**src/rtl/inv_fact_pkg.sv**
```systemverilog
// Shared types for the inverse-factorial unit: FSM state encoding and default width.
package inv_fact_pkg;

  localparam int unsigned DefaultSize = 8;

  typedef enum logic [2:0] {
    StIdle = 3'd0,
    StInit = 3'd1,
    StCmp  = 3'd2,
    StMul  = 3'd3,
    StDone = 3'd4
  } state_e;

endpackage

```
**src/rtl/inv_fact_dp.sv**
```systemverilog
// Multiply-compare datapath: holds the target, running product, index and overflow flag.
module inv_fact_dp
  import inv_fact_pkg::*;
#(
  parameter int unsigned SIZE = DefaultSize
) (
  input  logic            clk,
  input  logic            rst,
  input  logic            load,
  input  logic            init,
  input  logic            step,
  input  logic [SIZE-1:0] value,
  output logic [SIZE-1:0] k,
  output logic            ovf,
  output logic            gt,
  output logic            eq
);

  logic [SIZE-1:0]   tgt_q;
  logic [SIZE-1:0]   prod_q;
  logic [SIZE-1:0]   k_q;
  logic              ovf_q;
  logic [SIZE-1:0]   k_inc;
  logic [2*SIZE-1:0] wide;

  assign k_inc = k_q + SIZE'(1);
  assign wide  = {{SIZE{1'b0}}, prod_q} * {{SIZE{1'b0}}, k_inc};

  always_ff @(posedge clk or posedge rst) begin
    if (rst) begin
      tgt_q  <= '0;
      prod_q <= '0;
      k_q    <= '0;
      ovf_q  <= 1'b0;
    end else begin
      if (load) begin
        tgt_q <= value;
      end
      if (init) begin
        prod_q <= SIZE'(1);
        k_q    <= SIZE'(1);
        ovf_q  <= 1'b0;
      end else if (step) begin
        // Overflow is sticky so the next compare terminates the run.
        prod_q <= wide[SIZE-1:0];
        k_q    <= k_inc;
        if (wide[2*SIZE-1:SIZE] != '0) begin
          ovf_q <= 1'b1;
        end
      end
    end
  end

  assign k   = k_q;
  assign ovf = ovf_q;
  assign gt  = prod_q > tgt_q;
  assign eq  = prod_q == tgt_q;

endmodule

```
**src/rtl/inv_factorial.sv**
```systemverilog
// Inverse-factorial unit: FSM finding the largest n with n! <= value.
// Define INV_FACT_DEBUG_EN to expose the FSM state on curr_state.
module inv_factorial
  import inv_fact_pkg::*;
#(
  parameter int unsigned SIZE = DefaultSize
) (
  input  logic            clk,
  input  logic            rst,
  input  logic            go,
  input  logic [SIZE-1:0] value,
  output logic            done,
  output logic            exact,
  output logic [SIZE-1:0] n_out
`ifdef INV_FACT_DEBUG_EN
  ,
  output logic [2:0]      curr_state
`endif
);

  state_e          state_q, state_d;
  logic [SIZE-1:0] n_out_q, n_out_d;
  logic            exact_q, exact_d;
  logic            dp_load, dp_init, dp_step;
  logic [SIZE-1:0] k;
  logic            ovf, gt, eq;

  inv_fact_dp #(
    .SIZE (SIZE)
  ) u_dp (
    .clk   (clk),
    .rst   (rst),
    .load  (dp_load),
    .init  (dp_init),
    .step  (dp_step),
    .value (value),
    .k     (k),
    .ovf   (ovf),
    .gt    (gt),
    .eq    (eq)
  );

  always_ff @(posedge clk or posedge rst) begin
    if (rst) begin
      state_q <= StIdle;
      n_out_q <= '0;
      exact_q <= 1'b0;
    end else begin
      state_q <= state_d;
      n_out_q <= n_out_d;
      exact_q <= exact_d;
    end
  end

  always_comb begin
    state_d = state_q;
    n_out_d = n_out_q;
    exact_d = exact_q;
    dp_load = 1'b0;
    dp_init = 1'b0;
    dp_step = 1'b0;
    unique case (state_q)
      StIdle: begin
        if (go) begin
          dp_load = 1'b1;
          n_out_d = '0;
          exact_d = 1'b0;
          state_d = StInit;
        end
      end
      StInit: begin
        dp_init = 1'b1;
        state_d = StCmp;
      end
      StCmp: begin
        if (ovf || gt) begin
          n_out_d = k - SIZE'(1);
          exact_d = 1'b0;
          state_d = StDone;
        end else if (eq) begin
          n_out_d = k;
          exact_d = 1'b1;
          state_d = StDone;
        end else begin
          state_d = StMul;
        end
      end
      StMul: begin
        dp_step = 1'b1;
        state_d = StCmp;
      end
      StDone: begin
        state_d = StIdle;
      end
      default: begin
        state_d = StIdle;
      end
    endcase
  end

  // Done is a decode of the registered state, so it is glitch-free and input-independent.
  assign done  = (state_q == StDone);
  assign exact = exact_q;
  assign n_out = n_out_q;

`ifdef INV_FACT_DEBUG_EN
  assign curr_state = state_q;
`endif

endmodule
```
**config.mk**
```make
export PLATFORM = ihp-sg13g2
export DESIGN_NAME = inv_factorial
export DESIGN_NICKNAME = d
export VERILOG_FILES = /design/src/rtl/inv_fact_pkg.sv /design/src/rtl/inv_fact_dp.sv /design/src/rtl/inv_factorial.sv
export SDC_FILE = /design/constraint.sdc
export NUM_CORES = 1
export LEC_CHECK = 0
export BUFFER_PORTS_ARGS = -buffer_cell sg13g2_buf_2
export CORE_MARGIN = 25
export CORE_UTILIZATION = 30
export CTS_CLUSTER_DIAMETER = 80
export DETAILED_ROUTE_END_ITERATION = 10
export GPL_ROUTABILITY_DRIVEN = 0
export SLEW_MARGIN = 20
export SYNTH_ARGS = -nofsm -noshare
export SYNTH_HDL_FRONTEND = slang
export SYNTH_HIERARCHICAL = 1
export SYNTH_SLANG_ARGS = --single-unit
export TNS_END_PERCENT = 30
```
**constraint.sdc**
```tcl
create_clock -name clk -period 2 [get_ports clk]
set_input_delay 0.1 -clock clk [delete_from_list [all_inputs] [get_ports clk]]
set_output_delay 0.1 -clock clk [all_outputs]
set_load 0.005 [all_outputs]
```
==> out/qor.csv, run 1 <==
stage;metric;value;unit
status;failing checks;setup timing;
timing;actual transition at the worst max-transition pin;282;ps
critical_path;CP arrival;2380;ps
critical_path;type of origin of the critical path;flip-flop;
drt;DRC viols;0;
critical_path;type of the worst setup path;reg2reg;
drt;DRT iter0 DRCs;462;
die;die width;231;um
die;die span in y;231;um
power_and_ir_drop;Cell Pwr Density;479;mW/mm^2
power_and_ir_drop;Leak;1270;nW
timing;clock skew;3.10;ps
timing;Slew Viols, Final;0;
final_layout;diode count;0;
job;Max-cap violations;0;
drt;DR pass1 iterations;5;
synth;sequential share of the synthesized area;0.185;
timing;FMAX;426;MHz
synth;Synth Area per Inst;12.4;sq um
drt;post-route ant nets;0;
timing;final setup violation count;12;
drt;drt total wl;26000;um
synth;flops & latches, synth;37;
global_route;GRT overflow;0;
die;site row count;47;
synth;Post-synth top flop;dfrbpq_1;
die;core box area;0.0320;sq mm
synth;syn_nets;799;
timing;post-route minimum period;2350;ps
critical_path;crit end category;flip-flop;
power_and_ir_drop;total power;0.00595;W
min_path;Hold Path Class;in2reg;
clock_network;CTS tree;built;
die;Die Area;0.0532;sq mm
final_layout;share of layout cells above drive strength 1;0.134;
global_route;initial antenna violation count;0;
clock_network;Clk pin slew, worst setup/hold paths;30;ps
status;run status;complete, but fails checks;
drt;WL Metal3;11500;um
timing;Setup WS post-layout;-345;ps
drt;wl on Metal2;12900;um
global_route;total track usage;0.0631;
synth;Netlist Area Pre-Place;0.00979;sq mm
place;Detailed Place HPWL;21300;um
timing;Tcrit/Tclk final;1.17;
clock_network;total CTS buffers;9;
synth;post-synthesis cell count;788;
global_route;largest net degree at the start of global routing;9;
drt;uppermost layer routed;Metal4;
critical_path;required time of the critical path;2040;ps
drt;routed len/inst;23.1;um
die;Initial Util;0.306;
timing;setup TNS;-1030;ps
synth;library cells used by synthesis;44;
timing;Slew Limit Headroom;0.888;
die;io pins;21;
power_and_ir_drop;Max IR drop VDD;0.00870;V
clock_network;clock latency on the worst-skew pair;170;ps
timing;unrepaired setup endpoints after global routing;yes;
final_layout;Layout Nets;1130;
critical_path;critical path peak fanout;7;
drt;Metal4 WL;1670;um
place;# port buffers;20;
final_layout;Area growth, synth to finish;26.9;%
clock_network;CTS Sinks;37;
global_route;number of global-route vias before repair;6580;
clock_network;clk root buf;buf_8;
die;Tap Cells;0;
synth;yosys warns;4;
clock_network;hold buffers post-CTS;0;
drt;via count;6819;
timing;Hold Vio Cnt, Final;0;
clock_network;CTS H-Tree Depth;3;
drt;via-per-instance ratio;6.07;
global_route;first-pass GRT wire length;41000;um
timing;max-fanout violation count;0;
final_layout;Fill cells;2142;
clock_network;clk buf depth;2;
-- report_power, final --
part / internal [W] / switching, W
clock network: 0.000357 / 0.000215
logic: 0.00174 / 0.00202
registers: 0.00141 / 0.000202
total: 0.00351 / 0.00244
-- sequential cells by signal (all words and copies together) (netlist names) --
name,flops
u_dp/k,8
u_dp/ovf,1
u_dp/tgt_q,8
state_q,3
exact,1
u_dp/prod_q,8
n_out,8
-- worst max-delay path: stages, from the launching register on --
cell	delay (ps)
dfrbpq_2	200
and4_2	260
buf_1	130
a21oi_1	120
o21ai_1	160
xor2_1	150
nand3_1	100
buf_1	90
buf_1	70
buf_1	70
buf_1	60
buf_1	60
a21oi_1	60
nand2b_1	110
nor4_2	140
nand4_1	170
nor4_2	170
a221oi_1	90
-- placed cells by master, fill, tap and decap left out, types with 5 or more instances in the layout --
| cell | instances |
|---|---|
| a21o_1 | 18 |
| a21oi_1 | 36 |
| a21oi_2 | 7 |
| a221oi_1 | 26 |
| a22oi_1 | 24 |
| and2_1 | 20 |
| and3_1 | 12 |
| and4_1 | 6 |
| buf_1 | 307 |
| buf_2 | 67 |
| buf_4 | 5 |
| buf_8 | 27 |
| dfrbpq_1 | 31 |
| dfrbpq_2 | 6 |
| inv_1 | 32 |
| mux2_1 | 17 |
| nand2_1 | 72 |
| nand2_2 | 5 |
| nand2b_1 | 29 |
| nand3_1 | 46 |
| nand3b_1 | 8 |
| nand4_1 | 27 |
| nor2_1 | 59 |
| nor2_2 | 6 |
| nor2b_1 | 6 |
| nor3_1 | 16 |
| nor3_2 | 6 |
| nor4_2 | 5 |
| o21ai_1 | 85 |
| or2_1 | 10 |
| xnor2_1 | 58 |
| xor2_1 | 17 |
-- what timing repair did --
action / 4_1_cts / 5_1_grt
resized for setup: 36 / 5
setup buffers: 29 / 2
setup endpoints to repair: 15 / 14
pin swaps: 57 / 17
-- logic make-up after synthesis --
family                 count (synthesis)  share of synthesized area
AO/OA/AOI/OAI                        199                      0.213
XOR/XNOR                              75                      0.111
buffers and inverters                104                      0.123
flip-flops                            37                      0.185
multiplexers                          18                     0.0335
AND/OR/NAND/NOR                      355                      0.335
-- final timing paths --
kind / from / end / slack, ps / cells past startpoint
setup / recovery: u_dp/k[2] / u_dp/ovf / -350 / 17
hold / removal: value[7] / u_dp/tgt_q[7] / 90 / 3
setup reg to reg: u_dp/k[2] / u_dp/ovf / -350 / 17
hold reg to reg: n_out[6] / n_out[6] / 290 / 2
max in group asynchronous: rst / u_dp/k[5] / 1460 / 3
min in group asynchronous: rst / u_dp/k[4] / 220 / 2
-- Yosys cell counts (all sizes together), types with 22 or more instances --
cell / instances / area (sq um)
o21ai: 85 / 771
a221oi: 26 / 377
nand2b: 29 / 263
buf: 73 / 1030
nand4: 27 / 294
and2: 22 / 203
nor3: 22 / 207
nor2: 65 / 483
a22oi: 24 / 260
a21oi: 43 / 401
nand2: 77 / 573
dfrbpq: 37 / 1810
inv: 31 / 171
nand3: 46 / 417
xnor2: 58 / 842
-- through the flow --
step | hold slack [ps] | instances | setup WS (ps) | util | area [sq um]
global placement | 267 | 1077 | -330 | 0.367 | 11700
finish | 86.9 | 1124 | -345 | 0.389 | 12400
CTS | 82.2 | 1122 | -292 | 0.388 | 12400
detailed placement | 266 | 1077 | -357 | 0.367 | 11700
global route | 80.3 | 1124 | -470 | 0.389 | 12400
floorplan | 196 | 788 | -132 | - | 9880
-- area by class of cell --
type / count / area (sq um) / area share
clock inverters: 3 / 16.3 / 0.00131
clock buffers: 13 / 241 / 0.0194
flip-flops and latches: 37 / 1820 / 0.147
inverters: 31 / 172 / 0.0139
repair buffers: 393 / 3300 / 0.266
multi-input cells: 647 / 6870 / 0.553
-- per-layer routing --
| layer | global-route usage | vias to the layer above |
|---|---|---|
| Metal5 | 0 | - |
| Metal4 | 0.00258 | 0 |
| Metal3 | 0.100 | 283 |
| Metal2 | 0.156 | 3066 |
| Metal1 | - | 3470 |
No activity file was read; power rests on OpenSTA's default activity.
==> run 2, diff against run 1 <==
--- a/config.mk
+++ b/config.mk
@@ -11,6 +11,7 @@
 export CTS_CLUSTER_DIAMETER = 80
 export DETAILED_ROUTE_END_ITERATION = 10
 export GPL_ROUTABILITY_DRIVEN = 0
+export SETUP_SLACK_MARGIN = 0.05
 export SLEW_MARGIN = 20
 export SYNTH_ARGS = -nofsm -noshare
 export SYNTH_HDL_FRONTEND = slang
==> out/qor.csv, run 2 (synthesis gave the netlist of run 1 again) <==
stage;metric;value;unit
place;Detailed Place HPWL;21200;um
final_layout;commonest non-fill, non-tap cell in the layout;buf_1;
power_and_ir_drop;Max IR drop VDD;0.0201;V
power_and_ir_drop;Clock power frac;0.096;
drt;routed len/inst;23.3;um
power_and_ir_drop;Flop pwr share;0.274;
timing;clock skew;4.25;ps
drt;wl on Metal2;12900;um
clock_network;clock latency on the worst-skew pair;170;ps
critical_path;critical path peak fanout;7;
power_and_ir_drop;P_sw;0.00245;W
power_and_ir_drop;Cell Pwr Density;478;mW/mm^2
global_route;initial antenna violation count;0;
drt;via count;6803;
drt;Metal4 WL;1470;um
timing;Slew Limit Headroom;0.892;
critical_path;critical path depth in cells;16;
timing;Slew Viols, Final;0;
power_and_ir_drop;Leak;1280;nW
global_route;first-pass GRT wire length;41000;um
critical_path;CP cell instances;and2_2 > xnor2_1 > buf_8 > buf_1 > a221oi_1 > nor2_2 > buf_1 > xor2_1 > buf_1 > nand2_1 > o21ai_1 > nand2b_1 > nor4_2 > nand4_1 > nor4_2 > a221oi_1;
final_layout;diode count;0;
timing;Setup WS post-layout;-337;ps
timing;hold_ws;93.3;ps
timing;Hold Vio Cnt, Final;0;
critical_path;Worst Path Buf+Inv;4;
timing;unrepaired setup endpoints after global routing;yes;
critical_path;cell family with most CP delay;simple AND/OR/NAND/NOR gates;
final_layout;Fill cells;2140;
critical_path;type of origin of the critical path;flip-flop;
clock_network;CTS Sinks;37;
global_route;GRT overflow;0;
clock_network;clk buf depth;2;
power_and_ir_drop;Logic pwr share;0.630;
final_layout;Area growth, synth to finish;26.2;%
drt;via-per-instance ratio;6.10;
critical_path;max incr delay on CP;270;ps
clock_network;total CTS buffers;9;
global_route;number of global-route vias before repair;6579;
clock_network;CTS tree;built;
critical_path;crit path max-delay cell type;a221oi_1;
critical_path;reg2reg start;u_dp/k[1];
drt;DR pass1 iterations;5;
clock_network;Clk pin slew, worst setup/hold paths;30;ps
die;core box area;0.0320;sq mm
die;Tap Cells;0;
place;dpl cell area;0.0116;sq mm
drt;DRC viols;0;
die;die span in y;231;um
die;site row count;47;
critical_path;crit end category;flip-flop;
status;failing checks;setup timing;
critical_path;CP arrival;2370;ps
timing;max-fanout violation count;0;
job;Max-cap violations;0;
die;io pins;21;
timing;Tcrit/Tclk final;1.17;
drt;WL Metal3;11600;um
final_layout;most frequent cells in the layout;buf_1, o21ai_1, nand2_1;
clock_network;clk root buf;buf_8;
place;# port buffers;20;
min_path;Hold Path Class;in2reg;
critical_path;required time of the critical path;2040;ps
power_and_ir_drop;internal power;0.00345;W
die;die width;231;um
clock_network;CTS H-Tree Depth;3;
status;run status;complete, but fails checks;
drt;drt total wl;26000;um
final_layout;post-route cell area;0.0124;sq mm
critical_path;Setup crit end;u_dp/ovf;
critical_path;FF-to-FF End;u_dp/ovf;
timing;actual transition at the worst max-transition pin;270;ps
timing;final setup violation count;13;
final_layout;share of layout cells above drive strength 1;0.131;
drt;post-route ant nets;0;
timing;post-route minimum period;2340;ps
final_layout;Layout Nets;1121;
critical_path;R2R Setup Slk;-340;ps
drt;DRT iter0 DRCs;376;
critical_path;worst reg-to-reg path cell count;16;
global_route;total track usage;0.0635;
critical_path;most used cell, CP;buf_1;
critical_path;type of the worst setup path;reg2reg;
critical_path;CP startpoint;u_dp/k[1];
timing;FMAX;428;MHz
power_and_ir_drop;Sw Ratio;0.415;
die;Initial Util;0.306;
die;Die Area;0.0532;sq mm
global_route;largest net degree at the start of global routing;9;
## run 2: worst min-delay path, cell delays in order
cell and delay, ps:
buf_2 60, nand2_1 30, o21ai_1 40
## run 2: cell type report
class / count / area (sq um) / area share
Clock buffer: 13 / 241 / 0.0195
Clock inverter: 3 / 16.3 / 0.00132
Inverter: 31 / 172 / 0.0139
Multi-Input combinational cell: 647 / 6880 / 0.557
Sequential cell: 37 / 1820 / 0.147
Timing Repair Buffer: 384 / 3230 / 0.261
## run 2: metrics by stage
step | instances | utilization | setup WS [ps] | TNS, ps | power (W)
floorplan | 788 | - | -132 | -174 | 0.00412
global placement | 1060 | 0.363 | -305 | -1580 | 0.00508
detailed placement | 1060 | 0.363 | -317 | -1850 | 0.00515
CTS | 1105 | 0.383 | -247 | -1390 | 0.00582
global route | 1115 | 0.386 | -472 | -4460 | 0.00636
finish | 1115 | 0.386 | -337 | -1610 | 0.00590
## run 2: what timing repair did
| action | in CTS | in global routing |
|---|---|---|
| setup buffers | 29 | 10 |
| gates resized for setup | 27 | 9 |
| setup endpoints to repair | 13 | 16 |
| pin swaps | 38 | 30 |
| hold buffers | 0 | 0 |
## run 2: worst min path at each step
stage / start / end / cells past startpoint
after global placement: value[7] / u_dp/tgt_q[7] / 3
after global routing: value[7] / u_dp/tgt_q[7] / 3
final: value[7] / u_dp/tgt_q[7] / 3
after CTS: value[7] / u_dp/tgt_q[7] / 3
after detailed placement: value[3] / u_dp/tgt_q[3] / 3
after floorplan: value[7] / u_dp/tgt_q[7] / 2
## run 2: metal layers
| layer | share of wire | GRT usage | vias to the layer above |
|---|---|---|---|
| Metal5 | 0.0018 | 0 | - |
| Metal3 | 0.44 | 0.103 | 254 |
| Metal1 | - | - | 3458 |
| Metal4 | 0.056 | 0.00137 | 4 |
| Metal2 | 0.50 | 0.155 | 3087 |
## run 2: power groups by stage
stage / registers, W / logic (W) / clock network [W]
floorplan: 0.00153 / 0.00259 / 0
global placement: 0.00162 / 0.00346 / 0
detailed placement: 0.00163 / 0.00352 / 0
CTS: 0.00162 / 0.00363 / 0.000575
global route: 0.00166 / 0.00410 / 0.000607
finish: 0.00162 / 0.00372 / 0.000568
